The PDK used here is ASAP7 with modified .lib files: the timing, capacitance and power values were changed, while the .lef, .gds and wire RC files are unchanged. All results below are for the modified .lib, and differ from what the original PDK gives.

$ cat config.mk
export PLATFORM = asap7
export DESIGN_NAME = mcu_sequencer
export DESIGN_NICKNAME = d
export VERILOG_FILES = /design/src/rtl/mcu_sequencer.sv
export SDC_FILE = /design/constraint.sdc
export NUM_CORES = 1
export LEC_CHECK = 0
export BUFFER_PORTS_ARGS = -buffer_cell BUFx3_ASAP7_75t_R
export CORE_MARGIN = 0.75
export CORE_UTILIZATION = 54
export CORNER = WC
export CTS_CLUSTER_DIAMETER = 10
export DETAILED_ROUTE_END_ITERATION = 10
export GPL_ROUTABILITY_DRIVEN = 0
export PLACE_DENSITY = 0.87
export SYNTH_ARGS = -nofsm -noshare
export SYNTH_HDL_FRONTEND = slang
export SYNTH_SLANG_ARGS = --single-unit
export TNS_END_PERCENT = 1
export WC_NLDM_LIB_FILES = /design/modified/asap7sc7p5t_AO_RVT_SS_nldm_211120.lib /design/modified/asap7sc7p5t_INVBUF_RVT_SS_nldm_220122.lib /design/modified/asap7sc7p5t_OA_RVT_SS_nldm_211120.lib /design/modified/asap7sc7p5t_SIMPLE_RVT_SS_nldm_211120.lib /design/modified/asap7sc7p5t_SEQ_RVT_SS_nldm_220123.lib
$ cat constraint.sdc
# times in ps, capacitances in fF
create_clock -name i_CLK -period 479 [get_ports i_CLK]
set_clock_uncertainty 15 [all_clocks]
set_input_delay 95.8 -clock i_CLK [delete_from_list [all_inputs] [get_ports i_CLK]]
set_output_delay 95.8 -clock i_CLK [all_outputs]
set_load 5 [all_outputs]
$ cat src/rtl/mcu_sequencer.sv
// Purpose : frame sequencer for the 2D-conv engine; drives the MCU mux array and the N+2 column banks (LOAD/PROC/OUT).
// Latency : every output is registered, so a decision made at an edge is visible the following cycle; PROC is H+CONV_LAT cycles.
// Backpres: LOAD accepts one word per cycle while i_inValid is high; OUT holds address and valid while i_outReady is low.
//
// Ports:
//   i_CLK, i_reset          clock, synchronous active-high reset
//   i_start, i_numCols      frame start pulse and column count (sampled in IDLE only)
//   i_inValid / o_inReady   host input handshake (LOAD only)
//   o_outValid / i_outReady host result handshake (OUT only)
//   o_state, o_substate     mux state (00 LOAD, 01 PROC, 10 OUT, 11 IDLE) and bank-pair select
//   o_memSelect             mux bank select for LOAD/OUT
//   o_rdAddr, o_wrAddr      bank read/write address
//   o_wrEnable              per-bank write enable, bit b = bank b
//   o_busy, o_done          high outside IDLE; one-cycle pulse when the frame ends
module mcu_sequencer #(
  parameter int N            = 2,
  parameter int BITS_IMAGEN  = 11,
  parameter int IMAGE_HEIGHT = 440,
  parameter int BITS_ADDR    = $clog2(IMAGE_HEIGHT),
  parameter int BITS_COLS    = 10,
  parameter int CONV_LAT     = 3
) (
  input  logic                 i_CLK,
  input  logic                 i_reset,
  input  logic                 i_start,
  input  logic [BITS_COLS-1:0] i_numCols,
  input  logic                 i_inValid,
  output logic                 o_inReady,
  output logic                 o_outValid,
  input  logic                 i_outReady,
  output logic [1:0]           o_state,
  output logic                 o_substate,
  output logic [1:0]           o_memSelect,
  output logic [BITS_ADDR-1:0] o_rdAddr,
  output logic [BITS_ADDR-1:0] o_wrAddr,
  output logic [N+1:0]         o_wrEnable,
  output logic                 o_busy,
  output logic                 o_done
);

  // The bank-pair masks and 2-bit bank counter assume four banks. The pixel
  // word itself travels on a separate host data path and is not seen here.
  if (N != 2 || CONV_LAT < 1 || BITS_IMAGEN < 1) begin : g_param_check
    $error("mcu_sequencer: only N=2, CONV_LAT>=1 supported");
  end

  // PROC cycle counter runs 0 .. H+CONV_LAT-1.
  localparam int PROC_LEN = IMAGE_HEIGHT + CONV_LAT;
  localparam int CNT_W    = $clog2(PROC_LEN + 1);

  localparam logic [BITS_ADDR-1:0] LAST_ROW  = BITS_ADDR'(IMAGE_HEIGHT - 1);
  localparam logic [CNT_W-1:0]     PROC_LAST = CNT_W'(PROC_LEN - 1);
  localparam logic [CNT_W-1:0]     H_CNT     = CNT_W'(IMAGE_HEIGHT);
  localparam logic [CNT_W-1:0]     LAT_CNT   = CNT_W'(CONV_LAT);

  // Encodings match the mux array's state input so o_state is the register itself.
  typedef enum logic [1:0] {
    S_LOAD = 2'b00,
    S_PROC = 2'b01,
    S_OUT  = 2'b10,
    S_IDLE = 2'b11
  } state_t;

  state_t               state_q, state_d;
  logic [BITS_ADDR-1:0] row_q, row_d;
  logic [1:0]           bank_q, bank_d;
  logic [1:0]           last_bank_q, last_bank_d;   // final bank of the current LOAD
  logic [BITS_COLS-1:0] cols_loaded_q, cols_loaded_d;
  logic [BITS_COLS-1:0] num_cols_q, num_cols_d;
  logic                 sub_q, sub_d;
  logic [CNT_W-1:0]     proc_cnt_q, proc_cnt_d;
  logic [CNT_W-1:0]     proc_inc;

  logic [1:0]           mem_select_q, mem_select_d;
  logic [BITS_ADDR-1:0] rd_addr_q, rd_addr_d;
  logic [BITS_ADDR-1:0] wr_addr_q, wr_addr_d;
  logic [N+1:0]         wr_en_q, wr_en_d;
  logic                 in_rdy_q, in_rdy_d;
  logic                 out_vld_q, out_vld_d;
  logic                 busy_q, busy_d;
  logic                 done_q, done_d;

  assign proc_inc = proc_cnt_q + CNT_W'(1);

  always_ff @(posedge i_CLK) begin
    if (i_reset) begin
      state_q       <= S_IDLE;
      row_q         <= '0;
      bank_q        <= '0;
      last_bank_q   <= '0;
      cols_loaded_q <= '0;
      num_cols_q    <= '0;
      sub_q         <= 1'b0;
      proc_cnt_q    <= '0;
      mem_select_q  <= '0;
      rd_addr_q     <= '0;
      wr_addr_q     <= '0;
      wr_en_q       <= '0;
      in_rdy_q      <= 1'b0;
      out_vld_q     <= 1'b0;
      busy_q        <= 1'b0;
      done_q        <= 1'b0;
    end else begin
      state_q       <= state_d;
      row_q         <= row_d;
      bank_q        <= bank_d;
      last_bank_q   <= last_bank_d;
      cols_loaded_q <= cols_loaded_d;
      num_cols_q    <= num_cols_d;
      sub_q         <= sub_d;
      proc_cnt_q    <= proc_cnt_d;
      mem_select_q  <= mem_select_d;
      rd_addr_q     <= rd_addr_d;
      wr_addr_q     <= wr_addr_d;
      wr_en_q       <= wr_en_d;
      in_rdy_q      <= in_rdy_d;
      out_vld_q     <= out_vld_d;
      busy_q        <= busy_d;
      done_q        <= done_d;
    end
  end

  always_comb begin
    state_d       = state_q;
    row_d         = row_q;
    bank_d        = bank_q;
    last_bank_d   = last_bank_q;
    cols_loaded_d = cols_loaded_q;
    num_cols_d    = num_cols_q;
    sub_d         = sub_q;
    proc_cnt_d    = proc_cnt_q;
    mem_select_d  = mem_select_q;
    rd_addr_d     = rd_addr_q;
    wr_addr_d     = wr_addr_q;
    wr_en_d       = '0;           // write enables are single-cycle strobes
    in_rdy_d      = in_rdy_q;
    out_vld_d     = out_vld_q;
    busy_d        = busy_q;
    done_d        = 1'b0;

    unique case (state_q)
      S_IDLE: begin
        // Odd or short frames cannot be split into bank pairs; ignore them.
        if (i_start && !i_numCols[0] && (i_numCols >= BITS_COLS'(4))) begin
          state_d       = S_LOAD;
          num_cols_d    = i_numCols;
          cols_loaded_d = '0;
          sub_d         = 1'b0;
          bank_d        = 2'd0;
          last_bank_d   = 2'd3;
          row_d         = '0;
          in_rdy_d      = 1'b1;
          busy_d        = 1'b1;
        end
      end

      S_LOAD: begin
        if (i_inValid && in_rdy_q) begin
          // Strobe lands one cycle after acceptance, alongside the registered word.
          wr_en_d      = (N + 2)'(1) << bank_q;
          wr_addr_d    = row_q;
          mem_select_d = bank_q;
          if (row_q == LAST_ROW) begin
            row_d         = '0;
            bank_d        = bank_q + 2'd1;
            cols_loaded_d = cols_loaded_q + 1'b1;
            if (bank_q == last_bank_q) begin
              state_d    = S_PROC;
              in_rdy_d   = 1'b0;
              rd_addr_d  = '0;
              proc_cnt_d = '0;
            end
          end else begin
            row_d = row_q + 1'b1;
          end
        end
      end

      S_PROC: begin
        if (proc_cnt_q == PROC_LAST) begin
          state_d      = S_OUT;
          bank_d       = {sub_q, 1'b0};
          mem_select_d = {sub_q, 1'b0};
          row_d        = '0;
          rd_addr_d    = '0;
          out_vld_d    = 1'b0;
        end else begin
          proc_cnt_d = proc_inc;
          // Read address stops advancing at H-1; the tail covers convolver latency.
          if (proc_inc < H_CNT) begin
            rd_addr_d = proc_inc[BITS_ADDR-1:0];
          end
          // Result for read address k arrives CONV_LAT cycles later; overwrite the
          // consumed pair (banks 0/1 when sub=0, banks 2/3 when sub=1).
          if (proc_inc >= LAT_CNT) begin
            wr_en_d   = sub_q ? (N + 2)'(4'b1100) : (N + 2)'(4'b0011);
            wr_addr_d = BITS_ADDR'(proc_inc - LAT_CNT);
          end
        end
      end

      S_OUT: begin
        if (!out_vld_q) begin
          // Address was presented last cycle; bank data is now at the mux.
          out_vld_d = 1'b1;
        end else if (i_outReady) begin
          out_vld_d = 1'b0;
          if (row_q == LAST_ROW) begin
            if (bank_q[0]) begin
              // Second bank of the pair drained.
              if (cols_loaded_q < num_cols_q) begin
                state_d     = S_LOAD;
                sub_d       = !sub_q;
                bank_d      = {bank_q[1], 1'b0};
                last_bank_d = bank_q;
                row_d       = '0;
                in_rdy_d    = 1'b1;
              end else begin
                state_d = S_IDLE;
                busy_d  = 1'b0;
                done_d  = 1'b1;
              end
            end else begin
              bank_d       = bank_q + 2'd1;
              mem_select_d = bank_q + 2'd1;
              row_d        = '0;
              rd_addr_d    = '0;
            end
          end else begin
            row_d     = row_q + 1'b1;
            rd_addr_d = row_q + 1'b1;
          end
        end
      end

      default: begin
        state_d = S_IDLE;
      end
    endcase
  end

  assign o_state     = state_q;
  assign o_substate  = sub_q;
  assign o_memSelect = mem_select_q;
  assign o_rdAddr    = rd_addr_q;
  assign o_wrAddr    = wr_addr_q;
  assign o_wrEnable  = wr_en_q;
  assign o_inReady   = in_rdy_q;
  assign o_outValid  = out_vld_q;
  assign o_busy      = busy_q;
  assign o_done      = done_q;

endmodule

$ cat asap7_excerpts/config.mk
# Some lines of asap7/config.mk
# The design's config.mk overrides what is set with ?=.
export DONT_USE_CELLS          = *x1p*_ASAP7* *xp*_ASAP7*
export DONT_USE_CELLS          += SDF* ICG*
export IO_PLACER_H             ?= M4
export IO_PLACER_V             ?= M5
export MIN_ROUTING_LAYER       ?= M2
export MIN_CLK_ROUTING_LAYER   ?= M4
export MAX_ROUTING_LAYER       ?= M7
$ cat asap7_excerpts/tech.lef
# Some lines of asap7/lef/asap7_tech_1x_201209.lef
LAYER M2
  TYPE ROUTING ;
  DIRECTION HORIZONTAL ;
  WIDTH 0.018 ;
  PITCH 0.045 0.036 ;
END M2
LAYER M3
  TYPE ROUTING ;
  DIRECTION VERTICAL ;
  PITCH 0.036 ;
  WIDTH 0.018 ;
END M3
LAYER M4
  TYPE ROUTING ;
  DIRECTION HORIZONTAL ;
  PITCH 0.048 ;
  WIDTH 0.024 ;
END M4
LAYER M5
  TYPE ROUTING ;
  DIRECTION VERTICAL ;
  PITCH 0.048 ;
  WIDTH 0.024 ;
END M5
LAYER M6
  TYPE ROUTING ;
  DIRECTION HORIZONTAL ;
  PITCH 0.064 ;
  WIDTH 0.032 ;
END M6
LAYER M7
  TYPE ROUTING ;
  DIRECTION VERTICAL ;
  PITCH 0.064 ;
  WIDTH 0.032 ;
  TYPE ROUTING ;
  DIRECTION VERTICAL ;
END M7
# Some lines of asap7/lef/asap7sc7p5t_28_R_1x_220121a.lef
SITE asap7sc7p5t
  CLASS CORE ;
  SIZE 0.054 BY 0.270 ;
END asap7sc7p5t
$ cat asap7_excerpts/setRC.tcl
# Some lines of asap7/setRC.tcl
# Resistance in kohm and capacitance in fF, per um of wire. Final timing uses extracted values instead.
set_layer_rc -layer M2 -resistance 4.62311E-02 -capacitance 1.84542E-01
set_layer_rc -layer M3 -resistance 3.63251E-02 -capacitance 1.53955E-01
set_layer_rc -layer M4 -resistance 2.03083E-02 -capacitance 1.89434E-01
set_layer_rc -layer M5 -resistance 1.93005E-02 -capacitance 1.71593E-01
set_layer_rc -layer M6 -resistance 1.18619E-02 -capacitance 1.76146E-01
set_layer_rc -layer M7 -resistance 1.25311E-02 -capacitance 1.47030E-01
set_wire_rc -signal -resistance 3.23151E-02 -capacitance 1.73323E-01
set_wire_rc -clock -resistance 5.13971E-02 -capacitance 1.44549E-01
$ cat asap7_excerpts/modified/cells.lib
/* modified .lib: these are not the original PDK's values */
/* Excerpt of the modified library that the flow read. It holds, for a selection of cell families,
   the type with the most instances after synthesis of the first run. It also covers part of the
   worst setup path after layout of the first run. Some of that path's arcs have their delay table,
   with only the index points near the path's slews and loads. Of an arc's conditions, only those
   that set its delay on the path are kept. Further tables are examples, with their first few index
   points only. Units and nominal conditions, the same in each file, are given once. Everything else
   is left out. */
/* /design/modified/asap7sc7p5t_AO_RVT_SS_nldm_211120.lib (modified) */
library (asap7sc7p5t_AO_RVT_SS_nldm_211120) {
  delay_model : table_lookup;
  capacitive_load_unit (1,ff);
  leakage_power_unit : "1pW";
  time_unit : "1ps";
  voltage_unit : "1V";
  input_threshold_pct_fall : 50;
  input_threshold_pct_rise : 50;
  nom_voltage : 0.63;
  output_threshold_pct_fall : 50;
  output_threshold_pct_rise : 50;
  slew_lower_threshold_pct_fall : 10;
  slew_lower_threshold_pct_rise : 10;
  slew_upper_threshold_pct_fall : 90;
  slew_upper_threshold_pct_rise : 90;
  lu_table_template (delay_template_7x7_x1) {
    variable_1 : input_net_transition;
    variable_2 : total_output_net_capacitance;
  }
  cell (AO21x1_ASAP7_75t_R) {
    area : 0.08748;
    leakage_power () {
      value : 1148.81;
    }
    pin (Y) {
      direction : output;
      function : "(A1 * A2) + (B)";
    }
    pin (A1) {
      direction : input;
      capacitance : 0.581392;
    }
    pin (A2) {
      direction : input;
      capacitance : 0.596925;
    }
    pin (B) {
      direction : input;
      capacitance : 0.597929;
    }
  }
  cell (AOI211x1_ASAP7_75t_R) {
    area : 0.17496;
    pin (Y) {
      direction : output;
      function : "(!A1 * !B * !C) + (!A2 * !B * !C)";
      timing () {
        related_pin : "B";
        timing_sense : negative_unate;
        timing_type : combinational;
        when : "(!A1 * A2 * !C)";
        cell_rise (delay_template_7x7_x1) {
          index_1 ("10, 20, 40");
          index_2 ("0.72, 1.44, 2.88");
          values ( \
            "12.5115, 16.7418, 25.108", \
            "13.9007, 18.1694, 26.5762", \
            "16.3309, 20.9209, 29.3695" \
          );
        }
      }
    }
    pin (A1) {
      direction : input;
      capacitance : 0.859626;
    }
    pin (A2) {
      direction : input;
      capacitance : 0.952434;
    }
    pin (B) {
      direction : input;
      capacitance : 0.926731;
    }
    pin (C) {
      direction : input;
      capacitance : 1.02198;
    }
  }
}
/* /design/modified/asap7sc7p5t_INVBUF_RVT_SS_nldm_220122.lib (modified) */
library (asap7sc7p5t_INVBUF_RVT_SS_nldm_211120) {
  lu_table_template (delay_template_7x7_x1) {
    variable_1 : input_net_transition;
    variable_2 : total_output_net_capacitance;
  }
  cell (BUFx2_ASAP7_75t_R) {
    area : 0.0729;
    leakage_power () {
      value : 1527.58;
    }
    pin (Y) {
      direction : output;
      function : "A";
    }
    pin (A) {
      direction : input;
      capacitance : 0.47611;
    }
  }
  cell (BUFx6f_ASAP7_75t_R) {
    area : 0.1458;
    pin (Y) {
      direction : output;
      function : "A";
      timing () {
        related_pin : "A";
        timing_sense : positive_unate;
        timing_type : combinational;
        cell_fall (delay_template_7x7_x1) {
          index_1 ("20, 40");
          index_2 ("2.88, 5.76, 11.52, 23.04");
          values ( \
            "32.8413, 36.6994, 43.1354, 54.53", \
            "40.6852, 44.5697, 50.9719, 62.3257" \
          );
        }
      }
    }
    pin (A) {
      direction : input;
      capacitance : 1.05209;
    }
  }
  cell (INVx1_ASAP7_75t_R) {
    area : 0.04374;
    leakage_power () {
      value : 594.013;
    }
    pin (Y) {
      direction : output;
      function : "!A";
      timing () {
        related_pin : "A";
        timing_sense : negative_unate;
        timing_type : combinational;
        cell_rise (delay_template_7x7_x1) {
          index_1 ("5, 10");
          index_2 ("0.72, 1.44, 2.88");
          values ( \
            "6.55778, 9.65138, 15.7599", \
            "7.72563, 10.8406, 16.9561" \
          );
        }
      }
    }
    pin (A) {
      direction : input;
      capacitance : 0.578766;
    }
  }
}
/* /design/modified/asap7sc7p5t_OA_RVT_SS_nldm_211120.lib (modified) */
library (asap7sc7p5t_OA_RVT_SS_nldm_211120) {
  lu_table_template (delay_template_7x7_x1) {
    variable_1 : input_net_transition;
    variable_2 : total_output_net_capacitance;
  }
  power_lut_template (power_template_7x7_x1) {
    variable_1 : input_transition_time;
    variable_2 : total_output_net_capacitance;
  }
  cell (OA211x2_ASAP7_75t_R) {
    area : 0.11664;
    leakage_power () {
      value : 2154.93;
    }
    pin (Y) {
      direction : output;
      function : "(A1 * B * C) + (A2 * B * C)";
      internal_power () {
        related_pin : "C";
        when : "(!A1 * A2 * B)";
        rise_power (power_template_7x7_x1) {
          index_1 ("5, 10, 20");
          index_2 ("1.44, 2.88");
          values ( \
            "0.128342, 0.131705", \
            "0.127738, 0.131111", \
            "0.126675, 0.130316" \
          );
        }
      }
    }
    pin (A1) {
      direction : input;
      capacitance : 0.529446;
    }
    pin (A2) {
      direction : input;
      capacitance : 0.563242;
    }
    pin (B) {
      direction : input;
      capacitance : 0.426982;
    }
    pin (C) {
      direction : input;
      capacitance : 0.438933;
    }
  }
  cell (OA21x2_ASAP7_75t_R) {
    area : 0.10206;
    pin (Y) {
      direction : output;
      function : "(A1 * B) + (A2 * B)";
      timing () {
        related_pin : "A2";
        timing_sense : positive_unate;
        timing_type : combinational;
        cell_fall (delay_template_7x7_x1) {
          index_1 ("20, 40");
          index_2 ("1.44, 2.88");
          values ( \
            "44.6744, 50.5565", \
            "51.5586, 57.4112" \
          );
        }
      }
    }
    pin (A1) {
      direction : input;
      capacitance : 0.600216;
    }
    pin (A2) {
      direction : input;
      capacitance : 0.635221;
    }
    pin (B) {
      direction : input;
      capacitance : 0.621981;
    }
  }
}
/* /design/modified/asap7sc7p5t_SIMPLE_RVT_SS_nldm_211120.lib (modified) */
library (asap7sc7p5t_SIMPLE_RVT_SS_nldm_211120) {
  lu_table_template (delay_template_7x7_x1) {
    variable_1 : input_net_transition;
    variable_2 : total_output_net_capacitance;
  }
  power_lut_template (power_template_7x7_x1) {
    variable_1 : input_transition_time;
    variable_2 : total_output_net_capacitance;
  }
  cell (AND3x1_ASAP7_75t_R) {
    area : 0.08748;
    leakage_power () {
      value : 1266.55;
    }
    pin (Y) {
      direction : output;
      function : "(A * B * C)";
      timing () {
        related_pin : "A";
        timing_sense : positive_unate;
        timing_type : combinational;
        cell_rise (delay_template_7x7_x1) {
          index_1 ("5, 10");
          index_2 ("0.72, 1.44");
          values ( \
            "26.214, 30.9827", \
            "27.2035, 31.9441" \
          );
        }
      }
    }
    pin (A) {
      direction : input;
      capacitance : 0.658402;
    }
    pin (B) {
      direction : input;
      capacitance : 0.61336;
    }
    pin (C) {
      direction : input;
      capacitance : 0.612412;
    }
  }
  cell (NAND2x1_ASAP7_75t_R) {
    area : 0.08748;
    leakage_power () {
      value : 856.716;
    }
    pin (Y) {
      direction : output;
      function : "(!A) + (!B)";
      timing () {
        related_pin : "A";
        timing_sense : negative_unate;
        timing_type : combinational;
        cell_rise (delay_template_7x7_x1) {
          index_1 ("5, 10, 20");
          index_2 ("0.72, 1.44");
          values ( \
            "14.1904, 18.69", \
            "15.7491, 20.2874", \
            "19.1029, 23.6136" \
          );
        }
      }
      internal_power () {
        related_pin : "B";
        rise_power (power_template_7x7_x1) {
          index_1 ("5, 10");
          index_2 ("0.72, 1.44");
          values ( \
            "0.157931, 0.162871", \
            "0.151445, 0.15763" \
          );
        }
      }
    }
    pin (A) {
      direction : input;
      capacitance : 0.795413;
    }
    pin (B) {
      direction : input;
      capacitance : 0.795022;
    }
  }
  cell (NOR2x1_ASAP7_75t_R) {
    area : 0.08748;
    leakage_power () {
      value : 743.892;
    }
    pin (Y) {
      direction : output;
      function : "(!A * !B)";
      timing () {
        related_pin : "A";
        timing_sense : negative_unate;
        timing_type : combinational;
        cell_rise (delay_template_7x7_x1) {
          index_1 ("5, 10");
          index_2 ("0.72, 1.44, 2.88");
          values ( \
            "11.4347, 15.2477, 22.7907", \
            "12.773, 16.6143, 24.1883" \
          );
        }
      }
    }
    pin (A) {
      direction : input;
      capacitance : 0.808576;
    }
    pin (B) {
      direction : input;
      capacitance : 0.821862;
    }
  }
  cell (OR3x1_ASAP7_75t_R) {
    area : 0.08748;
    leakage_power () {
      value : 1057.53;
    }
    pin (Y) {
      direction : output;
      function : "(A) + (B) + (C)";
    }
    pin (A) {
      direction : input;
      capacitance : 0.708441;
    }
    pin (B) {
      direction : input;
      capacitance : 0.659065;
    }
    pin (C) {
      direction : input;
      capacitance : 0.659737;
    }
  }
  cell (OR5x1_ASAP7_75t_R) {
    area : 0.11664;
    pin (Y) {
      direction : output;
      function : "(A) + (B) + (C) + (D) + (E)";
      timing () {
        related_pin : "A";
        timing_sense : positive_unate;
        timing_type : combinational;
        cell_fall (delay_template_7x7_x1) {
          index_1 ("20, 40");
          index_2 ("0.72, 1.44, 2.88");
          values ( \
            "38.3102, 42.7721, 49.836", \
            "40.9509, 45.4019, 52.4538" \
          );
        }
      }
    }
    pin (A) {
      direction : input;
      capacitance : 0.623145;
    }
    pin (B) {
      direction : input;
      capacitance : 0.560813;
    }
    pin (C) {
      direction : input;
      capacitance : 0.55882;
    }
    pin (D) {
      direction : input;
      capacitance : 0.560471;
    }
    pin (E) {
      direction : input;
      capacitance : 0.608454;
    }
  }
  cell (XNOR2x2_ASAP7_75t_R) {
    area : 0.16038;
    leakage_power () {
      value : 2919.16;
    }
    pin (Y) {
      direction : output;
      function : "(A * B) + (!A * !B)";
      timing () {
        related_pin : "A";
        timing_sense : positive_unate;
        timing_type : combinational;
        when : "B";
        cell_rise (delay_template_7x7_x1) {
          index_1 ("5, 10, 20");
          index_2 ("1.44, 2.88, 5.76");
          values ( \
            "26.103, 30.9203, 39.2438", \
            "27.1863, 32.0053, 40.3296", \
            "29.3214, 34.1315, 42.4584" \
          );
        }
      }
    }
    pin (A) {
      direction : input;
      capacitance : 1.12774;
    }
    pin (B) {
      direction : input;
      capacitance : 1.07349;
    }
  }
}
/* /design/modified/asap7sc7p5t_SEQ_RVT_SS_nldm_220123.lib (modified) */
library (asap7sc7p5t_SEQ_RVT_SS_nldm_220123) {
  lu_table_template (delay_template_7x7) {
    variable_1 : input_net_transition;
    variable_2 : total_output_net_capacitance;
  }
  power_lut_template (passive_power_template_7x1) {
    variable_1 : input_transition_time;
  }
  cell (DFFHQNx1_ASAP7_75t_R) {
    area : 0.2916;
    leakage_power () {
      value : 1920.43;
    }
    pin (QN) {
      direction : output;
      function : "IQN";
      timing () {
        related_pin : "CLK";
        timing_sense : non_unate;
        timing_type : rising_edge;
        cell_fall (delay_template_7x7) {
          index_1 ("20, 40");
          index_2 ("1.44, 2.88");
          values ( \
            "88.4664, 102.464", \
            "95.772, 109.772" \
          );
        }
      }
    }
    pin (CLK) {
      direction : input;
      capacitance : 0.388575;
      internal_power () {
        when : "(!D * !QN)";
        fall_power (passive_power_template_7x1) {
          index_1 ("5, 10, 20");
          values ( \
            "0.302372, 0.300963, 0.298218" \
          );
        }
      }
    }
    pin (D) {
      direction : input;
      capacitance : 0.456512;
    }
    ff (IQN,IQNN) {
      clocked_on : "CLK";
      next_state : "!D";
    }
  }
}
Results with the modified .lib:
# Yosys cells after proc, flatten, opt, wreduce, memory -nomap -nowiden
# Cells that the tools add are included.
dict set report totals {
  regBits 73
  inputBits 15
  wordCells 178
}
dict set report op_classes {
  addsub 5
  magnitude_cmp 4
  eq_ne 23
  shifts 1
  n_mux 96
  bitwise 5
  reduce_logical 27
}
# op n
set ops {}
lappend ops {{2-to-1 mux 9 bit} 22}
lappend ops {{2-to-1 mux 2 bit} 28}
lappend ops {{one-hot mux 9 bit (2 select lines)} 2}
lappend ops {{one-hot mux 9 bit (4 select lines)} 1}
lappend ops {{2-to-1 mux 10 bit} 3}
lappend ops {{inequality test 2 bit, second input constant} 14}
lappend ops {{AND reduction 7 bit} 4}
lappend ops {{one-hot mux 9 bit (3 select lines)} 1}
lappend ops {{2-to-1 mux 1 bit} 25}
lappend ops {{one-hot mux 10 bit (2 select lines)} 1}
lappend ops {{adder 9 x 1 -> 9 bit, second input constant} 2}
lappend ops {{== test 9 bit, second input constant} 2}
lappend ops {{2-to-1 mux 4 bit} 4}
lappend ops {{one-hot mux 2 bit (4 select lines)} 2}
lappend ops {{AND reduction 8 bit} 2}
lappend ops {{adder 10 x 1 -> 10 bit, second input constant} 1}
lappend ops {{>= comparator 10 x 3 -> 1 bit, second input constant} 1}
lappend ops {{less-than comparator 10 bit} 1}
lappend ops {{AND reduction 10 bit} 1}
lappend ops {{>= comparator 9 x 2 -> 1 bit, second input constant} 1}
lappend ops {{less-than comparator 9 bit, second input constant} 1}
lappend ops {{AND reduction 9 bit} 1}
lappend ops {{subtractor 9 x 2 -> 9 bit, second input constant} 1}
lappend ops {{one-hot mux 4 bit (2 select lines)} 1}
lappend ops {{22 further kinds} 39}

# Longest topological paths before layout
# Gate-level depths: netlist of the first run.
dict set report logic_depth {
  word_depth 7
  mapped_depth 9
  depth_no_buf 7
}

# Worst setup path after synthesis of the first run
# Ideal clock, no wire load.
dict set report synth_path {
  path_type {register to register}
  startpoint {register row_q[1]}
  endpoint {register cols_loaded_q[5]}
  setup_ps 28.9
  t_arrival_ps 457.7
  required_time_ps 435.1
  path_slack_ps -22.6
  path_stages_with_launch 10
  period_less_slack_ps 501.6
  path_cell_list {DFFHQNx1 -> BUFx6f -> OR5x2 -> OR5x2 -> AO22x1 -> OR4x2 -> BUFx12f -> OR4x2 -> XOR2x2 -> AND2x4}
}
dict set report synth_between {
  elab_chain_cells 3
}
# element line_no
set synth_lines {}
lappend synth_lines {{start, declared} 65} ;# logic [BITS_ADDR-1:0] row_q, row_d;
lappend synth_lines {{start signal, assigned} 105} ;# row_q <= row_d;
lappend synth_lines {{== test 9 bit} 163} ;# if (row_q == LAST_ROW) begin
lappend synth_lines {{inequality test 2 bit (no line)} --}
lappend synth_lines {{AND reduction 4 bit (no line)} --}
lappend synth_lines {{end signal, assigned} 108} ;# cols_loaded_q <= cols_loaded_d;
lappend synth_lines {{end, declared} 68} ;# logic [BITS_COLS-1:0] cols_loaded_q, cols_loaded_d;
# Every way passes these cells.
# A chain may end at the register's enable or synchronous reset.

# Worst setup path after layout of the first run
dict set report layout_path {
  startpoint {register proc_cnt_q[5]}
  endpoint {register wr_addr_q[6] (netlist: o_wrAddr[6])}
}
dict set report layout_between {
  elab_chain_cells 5
  word_cells_on_any_way 10
  classes_between {2 x add/sub; 1 x order compare; 3 x eq/ne; 3 x mux; 1 x reduce/logical}
}
# element line_no
set layout_lines {}
lappend layout_lines {{start, declared} 71} ;# logic [CNT_W-1:0] proc_cnt_q, proc_cnt_d;
lappend layout_lines {{start signal, assigned} 111} ;# proc_cnt_q <= proc_cnt_d;
lappend layout_lines {{adder 9 x 1 -> 9 bit} 83} ;# assign proc_inc = proc_cnt_q + CNT_W'(1);
lappend layout_lines {{subtractor 9 x 2 -> 9 bit} 197} ;# wr_addr_d = BITS_ADDR'(proc_inc - LAT_CNT);
lappend layout_lines {{2-to-1 mux 9 bit} 195} ;# if (proc_inc >= LAT_CNT) begin
lappend layout_lines {{2-to-1 mux 9 bit} 180} ;# if (proc_cnt_q == PROC_LAST) begin
lappend layout_lines {{one-hot mux 9 bit (2 select lines)} 141} ;# unique case (state_q)
lappend layout_lines {{end signal, assigned} 114} ;# wr_addr_q <= wr_addr_d;
lappend layout_lines {{end, declared} 76} ;# logic [BITS_ADDR-1:0] wr_addr_q, wr_addr_d;
# Parallel ways exist; a longest one is shown, timed or not. The select of a mux whose other input is x is not followed.

# Use of the excerpt's cells after synthesis of the first run
# lib_cell n area_um2
set synth_cells_by_type {}
lappend synth_cells_by_type {DFFHQNx1 73 21.287}
lappend synth_cells_by_type {INVx1 63 2.756}
lappend synth_cells_by_type {NAND2x1 41 3.587}
lappend synth_cells_by_type {OA211x2 33 3.849}
lappend synth_cells_by_type {BUFx2 29 2.114}
lappend synth_cells_by_type {AND3x1 27 2.362}
lappend synth_cells_by_type {OA21x2 26 2.654}
lappend synth_cells_by_type {AO21x1 25 2.187}
lappend synth_cells_by_type {NOR2x1 24 2.100}
lappend synth_cells_by_type {OR3x1 24 2.100}
lappend synth_cells_by_type {AOI211x1 14 2.449}
lappend synth_cells_by_type {XNOR2x2 12 1.925}
lappend synth_cells_by_type {OR5x1 4 0.467}
lappend synth_cells_by_type {BUFx6f 3 0.437}
lappend synth_cells_by_type {{other types (30)} 126 14.944}
lappend synth_cells_by_type {total 524 65.216}

# Cell delays on the worst setup path of the routed design of the first run
# Extracted parasitics: loads include the wires, and delays are computed at the effective capacitance, not at the whole load.
dict set report layout_path_start {
  path_type {register to register}
  launch_clk_at_ps 105.8
}
# lib_cell pins edge_in_out input_wire_delay_ps input_transition_ps fanout load_fF arc_delay_ps out_arrival_ps
set layout_path_arcs {}
lappend layout_path_arcs {DFFHQNx1 {CLK to QN} {rise to fall} 0.0 35.8 2 1.77 97.4 203.1}
lappend layout_path_arcs {OR2x2 {B to Y} {fall to fall} 0.1 47.1 4 4.04 34.8 238.0}
lappend layout_path_arcs {OR5x1 {A to Y} {fall to fall} 0.3 20.1 2 2.06 45.7 284.1}
lappend layout_path_arcs {OA21x2 {A2 to Y} {fall to fall} 0.2 26.2 2 2.74 51.9 336.2}
lappend layout_path_arcs {BUFx6f {A to Y} {fall to fall} 0.3 27.3 12 10.30 44.1 380.5}
lappend layout_path_arcs {OR2x2 {A to Y} {fall to fall} 0.5 29.9 4 3.54 30.8 411.8}
lappend layout_path_arcs {OA21x2 {B to Y} {fall to fall} 0.3 18.1 8 4.31 41.9 454.0}
lappend layout_path_arcs {OA211x2 {B to Y} {fall to fall} 0.5 37.3 1 1.04 68.7 523.3}
lappend layout_path_arcs {AOI211x1 {B to Y} {fall to rise} 0.1 24.4 1 0.60 13.7 537.1}
dict set report layout_path_end {
  t_arrival_ps 537.1
  required_time_ps 546.0
  path_slack_ps 8.9
}

Results with the modified .lib:
==> results.sh, run 1 <==
export IMPL_outcome="completed"
export IMPL_drtIter0Drc=146
export IMPL_wl_m2_um=462
export IMPL_antenna_cells=0
export IMPL_worstMarginPinSlew_ps=252
export IMPL_cts_path_max_buffers=2
export IMPL_layout_drive_gt1_share_pct=42.4
export IMPL_first_pass_iters=4
export IMPL_setup_viol=0
export IMPL_worstPathArrival_ps=537
export IMPL_final_core_util_pct=64.6
export IMPL_r2r_slack_ps=9
export IMPL_reg2regPathDepth=8
export IMPL_dp_cells=665
export IMPL_cts_tree="done"
export IMPL_path_clk_slew_ps=36
export IMPL_crit_type="register to register"
export IMPL_p_leak_nw=872
export IMPL_syn_area_um2=65.2
export IMPL_fin_cells=691
export IMPL_timing_slew_headroom_pct=21.1
export IMPL_die_h_um=12.5
export IMPL_clock_sinks=73
export IMPL_nets=623
export IMPL_fp_coreArea_um2=118
export IMPL_fp_row_count=40
export IMPL_synth_commonest_cells="73 x DFFHQNx1, 63 x INVx1, 41 x NAND2x1"
export IMPL_slowest_stage="DFFHQNx1"
export IMPL_synth_top_area_cell="DFFHQNx1"
export IMPL_placedInstanceArea_um2=73.4
export IMPL_r2r_end="o_wrAddr[6]"
export IMPL_syn_inst=524
export IMPL_synth_main_ff_cell="DFFHQNx1"
export IMPL_final_hold_violation_count=0
export IMPL_cp_end_kind="register"
export IMPL_route_m4_wl_um=132
export IMPL_critical_path_startpoint_type="register"
export IMPL_syn_avg_cell_area_um2=0.124
export IMPL_vias=5141
export IMPL_syn_nets=539
export IMPL_fmax_mhz=2130
export IMPL_whs_ps=25.7
export IMPL_initial_core_util_pct=55.1
export IMPL_drc=0
export IMPL_gr_usage_all_layers_pct=10.9
export IMPL_synth_most_common_cell="DFFHQNx1"
export IMPL_die_w_um=12.5
export IMPL_grt_pass1_vias=4744
export IMPL_ir_drop_mv=5.45
export IMPL_wl_m3_um=712
export IMPL_clk_latency_ps=106
export IMPL_die_area_um2=156
export IMPL_power_density_nw_per_um2=7570
export IMPL_synth_cell_types=44
export IMPL_critPathMaxFanout=12
export IMPL_synthToLayoutAreaGrowth_pct=17.2
export IMPL_layout_min_cycle_time_ps=470
export IMPL_hold_path_startpoint="i_outReady"
export IMPL_whs_endpoint="o_done"
export IMPL_design_area_um2=76.4
export IMPL_maxCapViolations=0
export IMPL_drv_slew=0
export IMPL_setup_tns_final_ps=0
export IMPL_portBuffers=45
export IMPL_r2r_start="proc_cnt_q[5]"
export IMPL_yosys_register_bits=73
export IMPL_ys_seq_area_share_pct=32.6
export IMPL_path_buf_inv=1
export IMPL_post_route_period_util_pct=98.2
export IMPL_yosysTopAreaCellShare_pct=32.6
export IMPL_hold_class="input port to register"
export IMPL_root_buffer="BUFx4"
export IMPL_path_cells="OR2x2 > OR5x1 > OA21x2 > BUFx6f > OR2x2 > OA21x2 > OA211x2 > AOI211x1"
export IMPL_synthArstFlopShare_pct=0
export IMPL_cts_buffers=9
export IMPL_min_path_cells=3
export IMPL_critPathMaxStageDelay_ps=97
export IMPL_synth_area_top_cells="DFFHQNx1 33%, OA211x2 5.9%, NAND2x1 5.5%"
export IMPL_overflow=0
export IMPL_crit_required_ps=546
export IMPL_via_per_inst=7.44
export IMPL_drt_total_wl_mm=1.35
export IMPL_detail_route_antenna_nets=0
export IMPL_grt_setup_unrepaired="true"
export IMPL_h_tree_depth=3
export IMPL_grt_pass1_wl_mm=2.16
export IMPL_dpl_hpwl_mm=1.02
export IMPL_fillers=572
export IMPL_num_io_pins=46
export IMPL_wire_per_inst_um=1.95
export IMPL_critical_path_top_delay_family="compound AO/OA/AOI/OAI gates"
export IMPL_yosys_warnings=1
export IMPL_grt_max_degree=34
[final cells by class]
type / count / area (um2) / share of cell area (%)
multi-input cells: 349 / 38.0 / 49.7
flip-flops and latches: 73 / 21.3 / 27.9
repair buffers: 110 / 10.3 / 13.5
inverters: 65 / 2.87 / 3.76
well taps: 80 / 2.33 / 3.05
clock buffers: 12 / 1.53 / 2.00
clock inverters: 2 / 0.117 / 0.153
[registers in the layout, indices dropped and copies added (netlist names)]
| register | flops |
|---|---|
| o_substate | 1 |
| o_wrAddr | 9 |
| row_q | 9 |
| last_bank_q | 2 |
| proc_cnt_q | 9 |
| o_outValid | 1 |
| o_wrEnable | 4 |
| o_busy | 1 |
| o_memSelect | 2 |
| bank_q | 2 |
| num_cols_q | 10 |
| cols_loaded_q | 10 |
| o_state | 2 |
| o_inReady | 1 |
| o_rdAddr | 9 |
| o_done | 1 |
[cells by family (layout without fill, tap and decap cells)]
| group | count (synthesis) | after routing | share of synthesized area, % |
|---|---|---|---|
| buffers and inverters | 102 | 189 | 9.34 |
| XOR/XNOR | 24 | 24 | 5.95 |
| flip-flops | 73 | 73 | 32.6 |
| AO/OA/AOI/OAI | 145 | 145 | 26.4 |
| AND/OR/NAND/NOR | 180 | 180 | 25.6 |
[how the worst max path moves through the flow]
stage                        startpoint               end  slack [ps]  cells after the start
after floorplan                row_q[1]  cols_loaded_q[5]          -7                      9
after global placement       o_state[0]       o_rdAddr[3]          14                      7
after detailed placement     o_state[0]          row_q[8]           5                      7
after CTS                    o_state[0]  cols_loaded_q[5]         0.7                      8
after global routing      proc_cnt_q[5]       o_wrAddr[4]          -2                      8
final                     proc_cnt_q[5]       o_wrAddr[6]           9                      8
[layout by cell type (no fill, tap or decap), types with 2 or more instances in the layout]
master    instances
XNOR2x1           2
AND3x1           27
AND5x1            3
OR4x1             8
OA21x2           26
AO21x2            3
AND2x4            3
OR4x2             4
OAI21x1          11
AND4x1            7
AOI211x1         14
OR2x2             8
AO22x1            3
BUFx4             9
AND2x2           20
BUFx12f           2
OR5x1             4
OA22x2            2
XNOR2x2          12
AO21x1           25
OAI22x1           2
BUFx8             2
INVx1            63
AOI21x1          12
BUFx3           100
OR5x2             2
NOR2x1           23
NOR3x1            2
DFFHQNx1         72
OA33x2            2
INVx2             4
BUFx6f            9
OA211x2          33
XOR2x2           10
OR3x1            24
NAND2x1          41
AO221x1           7
[worst reg2reg max path, stage delays in order (launching register included)]
cell	delay (ps)
DFFHQNx1	97
OR2x2	35
OR5x1	46
OA21x2	52
BUFx6f	44
OR2x2	31
OA21x2	42
OA211x2	69
AOI211x1	14
[where the power goes]
group          switching (mW)  leakage (nW)  internal [mW]  total (mW)
Clock                  0.0437          23.1         0.0418      0.0856
Combinational           0.198           732          0.146       0.345
Sequential             0.0207           117          0.127       0.148
[per-layer routing]
layer	vias up	GRT usage (%)	part of all wire (%)
M1	1985	-	-
M2	2709	22.6	34
M3	385	23.7	53
M4	60	2.96	9.8
M5	2	3.63	3.0
M6	0	0	0.074
M7	-	0	0
[per-stage QoR]
step | setup slack, ps | power [mW]
after floorplan | -7.49 | 0.402
after global placement | 13.6 | 0.469
after detailed placement | 4.69 | 0.474
after CTS | 0.732 | 0.564
after global routing | -2.11 | 0.598
final | 8.85 | 0.579
[what timing repair did]
| action | in CTS | in global routing |
|---|---|---|
| pin swaps | 1 | 1 |
| gates cloned | 0 | 0 |
| setup buffers | 3 | 10 |
| gates resized for setup | 0 | 5 |
| hold buffers | 0 | 0 |
| endpoints found under the setup margin | 1 | 25 |
Note: power is estimated with default switching activity, not from simulation.
==> inputs of run 2 (changes only) <==
--- a/config.mk
+++ b/config.mk
@@ -6,6 +6,7 @@
 export NUM_CORES = 1
 export LEC_CHECK = 0
 export BUFFER_PORTS_ARGS = -buffer_cell BUFx3_ASAP7_75t_R
+export CORE_ASPECT_RATIO = 0.75
 export CORE_MARGIN = 0.75
 export CORE_UTILIZATION = 54
 export CORNER = WC
Results with the modified .lib:
==> run 2 against run 1 <==
Net effect:
- critical path depth did not move
- power down 3.8%
- via count up 0.72%
- register-to-register slack improved by 3 ps
- first-iteration DRC count decreased by 11%
- cell count shrank 2.2%
- sequential share of layout area is 0.53 points higher
- cell area is 1.9% lower
- worst hold slack better by 4.1 ps
- global-route usage rose by 0.17 points
- clock power shrank 7.5%
- maximum frequency grew 0.55%
==> results.sh, run 2 (synthesized netlist as in run 1, its figures left out) <==
export IMPL_outcome="completed"
export IMPL_setup_slack_ps=11.4
export IMPL_overflow=0
export IMPL_root_buffer="BUFx4"
export IMPL_grt_max_degree=34
export IMPL_crit_required_ps=546
export IMPL_crit_start="proc_cnt_q[5]"
export IMPL_die_w_um=14.2
export IMPL_fin_cells=676
export IMPL_layout_drive_gt1_share_pct=41.7
export IMPL_dpl_hpwl_mm=1.04
export IMPL_cp_end_kind="register"
export IMPL_whs_endpoint="num_cols_q[3]"
export IMPL_clock_sinks=73
export IMPL_detail_route_antenna_nets=0
export IMPL_layout_min_cycle_time_ps=468
export IMPL_fillers=591
export IMPL_via_per_inst=7.66
export IMPL_power_density_nw_per_um2=7420
export IMPL_path_cells="OR2x2 > OR5x1 > OA21x2 > OR3x1 > AOI211x1 > BUFx6f > AND3x1 > OA21x2"
export IMPL_timing_slew_headroom_pct=23.1
export IMPL_cts_buffers=9
export IMPL_grt_pass1_vias=4635
export IMPL_fmax_mhz=2140
export IMPL_dp_cells=647
export IMPL_synthToLayoutAreaGrowth_pct=14.9
export IMPL_worstPathArrival_ps=535
export IMPL_setup_tns_final_ps=0
export IMPL_r2r_end="row_q[2]"
export IMPL_path_common_cell="OA21x2"
export IMPL_drt_total_wl_mm=1.38
export IMPL_initial_core_util_pct=54.6
export IMPL_h_tree_depth=3
export IMPL_nets=618
export IMPL_reg2regPathDepth=8
export IMPL_num_io_pins=46
export IMPL_antenna_cells=0
export IMPL_r2r_slack_ps=11
export IMPL_fp_coreArea_um2=119
export IMPL_hold_path_startpoint="i_numCols[3]"
export IMPL_final_hold_violation_count=0
export IMPL_post_route_period_util_pct=97.6
export IMPL_critPathMaxStageDelay_ps=112
export IMPL_grt_pass1_wl_mm=2.22
export IMPL_die_area_um2=156
export IMPL_die_h_um=11.0
export IMPL_maxCapViolations=0
export IMPL_path_clk_slew_ps=35
export IMPL_dpl_worst_slack_ps=1.99
export IMPL_critical_path_startpoint_type="register"
export IMPL_drv_slew=0
export IMPL_hold_class="input port to register"
export IMPL_first_pass_iters=4
export IMPL_vias=5178
export IMPL_clk_latency_ps=105
export IMPL_portBuffers=45
export IMPL_r2r_start="proc_cnt_q[5]"
export IMPL_crit_type="register to register"
export IMPL_slowest_stage="DFFHQNx1"
export IMPL_design_area_um2=75.0
export IMPL_multi_input_area_um2=37.9
export IMPL_holdBufCountCts=0
export IMPL_fp_row_count=35
export IMPL_min_path_cells=2
export IMPL_worstMarginPinSlew_ps=246
export IMPL_placedInstanceArea_um2=72.1
export IMPL_final_common_cell="BUFx3"
export IMPL_reg_top3="cols_loaded_q x10, num_cols_q x10"
export IMPL_ir_drop_mv=2.72
export IMPL_drc=0
export IMPL_critPathMaxFanout=14
export IMPL_wire_per_inst_um=2.04
export IMPL_final_core_util_pct=62.8
export IMPL_grt_setup_unrepaired="false"
export IMPL_cts_path_max_buffers=2
export IMPL_p_leak_nw=848
export IMPL_final_seq_area_um2=21.3
export IMPL_drtIter0Drc=130
export IMPL_cts_tree="done"
export IMPL_setup_viol=0
export IMPL_final_cell_mix="102 x BUFx3, 73 x DFFHQNx1, 63 x INVx1, 41 x NAND2x1, 33 x OA211x2"
export IMPL_gr_usage_all_layers_pct=11.1
## run 2: worst max-delay path by stage
stage / to / cells after the start
floorplan: cols_loaded_q[5] / 9
global placement: row_q[3] / 8
detailed placement: row_q[2] / 8
CTS: o_wrAddr[1] / 8
global route: row_q[2] / 8
finish: row_q[2] / 8
## run 2: where the power goes
part / switching [mW] / leakage [nW] / internal (mW)
registers: 0.0211 / 116 / 0.127
logic: 0.194 / 712 / 0.134
clock network: 0.0415 / 19.7 / 0.0377
total: 0.257 / 848 / 0.299
## run 2: cell type report
type / instances / share of cell area, %
repair buffers: 105 / 12.5
well taps: 70 / 2.72
flip-flops and latches: 73 / 28.4
inverters: 65 / 3.83
clock buffers: 14 / 1.98
multi-input cells: 349 / 50.6
## run 2: layer usage
| layer | wire, um | GRT usage (%) | up-vias |
|---|---|---|---|
| M6 | 0 | 0 | 0 |
| M7 | 0 | 0 | - |
| M3 | 625 | 20.2 | 381 |
| M1 | - | - | 1975 |
| M2 | 539 | 28.1 | 2786 |
| M5 | 24 | 2.26 | 0 |
| M4 | 187 | 3.78 | 36 |
## run 2: metrics by stage
step	total power, mW	hold slack (ps)
2_1_floorplan	0.402	62.0
3_3_place_gp	0.464	64.8
3_5_place_dp	0.468	64.3
4_1_cts	0.547	25.1
5_1_grt	0.578	21.8
6_report	0.557	29.9
## run 2: repair_timing
item,in CTS,in global routing
pin swaps,0,4
setup endpoints to repair,1,12
gates resized for setup,0,1
endpoints found under the hold margin,0,0
setup buffers,2,13
## run 2: critical path, delay by kind of cell (launching register included)
family | cells | cell delay [ps]
flops | 1 | 112
buf+inv | 1 | 42
compound gates | 3 | 114
simple gates | 4 | 156
==> inputs of run 3 (changes only) <==
--- a/config.mk
+++ b/config.mk
@@ -8,12 +8,12 @@
 export BUFFER_PORTS_ARGS = -buffer_cell BUFx3_ASAP7_75t_R
 export CORE_ASPECT_RATIO = 0.75
 export CORE_MARGIN = 0.75
-export CORE_UTILIZATION = 54
+export CORE_UTILIZATION = 60
 export CORNER = WC
 export CTS_CLUSTER_DIAMETER = 10
 export DETAILED_ROUTE_END_ITERATION = 10
 export GPL_ROUTABILITY_DRIVEN = 0
-export PLACE_DENSITY = 0.87
+export PLACE_DENSITY = 0.91
 export SYNTH_ARGS = -nofsm -noshare
 export SYNTH_HDL_FRONTEND = slang
 export SYNTH_SLANG_ARGS = --single-unit
==> constraint.sdc (replaced) <==
# times in ps, capacitances in fF
create_clock -name i_CLK -period 530 [get_ports i_CLK]
set_clock_uncertainty 15 [all_clocks]
set_input_delay 106 -clock i_CLK [delete_from_list [all_inputs] [get_ports i_CLK]]
set_output_delay 106 -clock i_CLK [all_outputs]
set_load 5 [all_outputs]
Results with the modified .lib:
==> run 3 against run 2 <==
Net effect:
- register-to-register slack better by 19 ps
- core utilization up 5.1 points
- sequential power down 8%
- global-route usage up 0.47 points
- combinational power down 14%
- maximum frequency down 6.5%
- critical path depth down 1
- cell count down 4.6%
- setup slack better by 19 ps
- critical path type unchanged
- worst hold slack better by 4.9 ps
- non-clock buffer count down 29
==> results.sh, run 3 (synthesized netlist as in run 1, its figures left out) <==
export IMPL_p_comb_share_pct=56.9
export IMPL_hold_path_startpoint="i_outReady"
export IMPL_post_route_period_util_pct=94.3
export IMPL_worstPathArrival_ps=568
export IMPL_die_area_um2=143
export IMPL_layout_min_cycle_time_ps=500
export IMPL_fp_row_count=33
export IMPL_maxCapViolations=0
export IMPL_via_per_inst=7.61
export IMPL_antenna_cells=0
export IMPL_switchingPower_mw=0.234
export IMPL_root_buffer="BUFx4"
export IMPL_fp_coreArea_um2=107
export IMPL_reg_top3="cols_loaded_q x10, num_cols_q x10"
export IMPL_portBuffers=45
export IMPL_gr_usage_all_layers_pct=11.5
export IMPL_final_cell_mix="73 x DFFHQNx1, 73 x BUFx3, 63 x INVx1, 41 x NAND2x1, 33 x OA211x2"
export IMPL_path_clk_slew_ps=39
export IMPL_p_seq_share_pct=27.4
export IMPL_cts_path_max_buffers=2
export IMPL_first_pass_iters=4
export IMPL_drt_total_wl_mm=1.32
export IMPL_grt_pass1_vias=4373
export IMPL_vias=4910
export IMPL_clk_latency_ps=106
export IMPL_crit_start="proc_cnt_q[2]"
export IMPL_dpl_hpwl_mm=1.00
export IMPL_setup_viol=0
export IMPL_p_leak_nw=797
export IMPL_overflow=0
export IMPL_hold_class="input port to register"
export IMPL_worstMarginPinSlew_ps=258
export IMPL_cp_end_kind="register"
export IMPL_setup_tns_final_ps=0
export IMPL_synthToLayoutAreaGrowth_pct=11.1
export IMPL_whs_ps=34.7
export IMPL_internal_power_mw=0.263
export IMPL_outcome="completed"
export IMPL_critPathMaxFanout=8
export IMPL_cts_resized=0
export IMPL_num_io_pins=46
export IMPL_die_w_um=13.5
export IMPL_grt_setup_unrepaired="false"
export IMPL_clock_sinks=73
export IMPL_fillers=521
export IMPL_r2r_start="proc_cnt_q[2]"
export IMPL_fmax_mhz=2000
export IMPL_critical_path_startpoint_type="register"
export IMPL_p_clk_share_pct=15.7
export IMPL_crit_required_ps=598
export IMPL_h_tree_depth=3
export IMPL_cts_tree="done"
export IMPL_drv_slew=0
export IMPL_ir_drop_mv=2.61
export IMPL_crit_type="register to register"
export IMPL_switching_share_pct=47.0
export IMPL_power_density_nw_per_um2=6860
export IMPL_timing_slew_headroom_pct=19.4
export IMPL_wire_per_inst_um=2.05
export IMPL_grt_max_degree=35
export IMPL_drtIter0Drc=164
export IMPL_cts_buffers=9
export IMPL_detail_route_antenna_nets=0
export IMPL_nets=589
export IMPL_die_h_um=10.5
export IMPL_drc=0
export IMPL_layout_drive_gt1_share_pct=38.7
export IMPL_grt_pass1_wl_mm=2.09
export IMPL_initial_core_util_pct=61.1
export IMPL_final_hold_violation_count=0
## run 3: metal layers
metal,part of all wire [%],GRT usage [%],wire (um)
M3,44,20.7,588
M2,38,29.2,504
M4,16,4.68,212
M7,0,0,0
M5,1.4,1.92,18
M6,0,0,0
## run 3: cell type report
class,instances,area [um2],area share [%]
clock buffers,12,1.43,1.97
repair buffers,76,6.82,9.42
flip-flops and latches,73,21.3,29.4
multi-input cells,349,37.8,52.2
clock inverters,4,0.277,0.382
inverters,65,2.87,3.96
well taps,66,1.92,2.66
## run 3: power groups by stage
stage                     Clock (mW)  Sequential [mW]  Combinational, mW
after global routing          0.0824            0.138              0.295
after floorplan                    0            0.131              0.232
after global placement             0            0.139              0.269
after detailed placement           0            0.140              0.273
final                         0.0782            0.136              0.283
after CTS                     0.0785            0.136              0.274
## run 3: per-stage QoR
step	total power, mW	std cells	util, %	worst slack, ps	area [um2]
2_1_floorplan	0.363	524	-	28.4	65.2
3_3_place_gp	0.408	626	65.9	31.0	70.4
3_5_place_dp	0.412	626	65.9	20.3	70.4
4_1_cts	0.488	642	67.5	12.9	72.1
5_1_grt	0.515	645	67.8	22.0	72.4
6_report	0.497	645	67.8	30.0	72.4
## run 3: final timing paths
path	endpoint	slack [ps]	cells after the start
setup / recovery	o_wrAddr[1]	30	7
hold / removal	o_done	35	3
setup reg to reg	o_wrAddr[1]	30	7
hold reg to reg	o_rdAddr[7]	64	1
## run 3: repair_timing
action,CTS,global route
hold endpoints to repair,0,0
hold buffers,0,0
setup buffers,0,3
setup endpoints to repair,0,2
## run 3: worst max-delay path: stages (launching register included)
cell,delay [ps]
DFFHQNx1,133
OR4x1,67
NOR2x1,32
XNOR2x2,55
OR2x2,30
OA21x2,56
OA211x2,72
AOI211x1,15
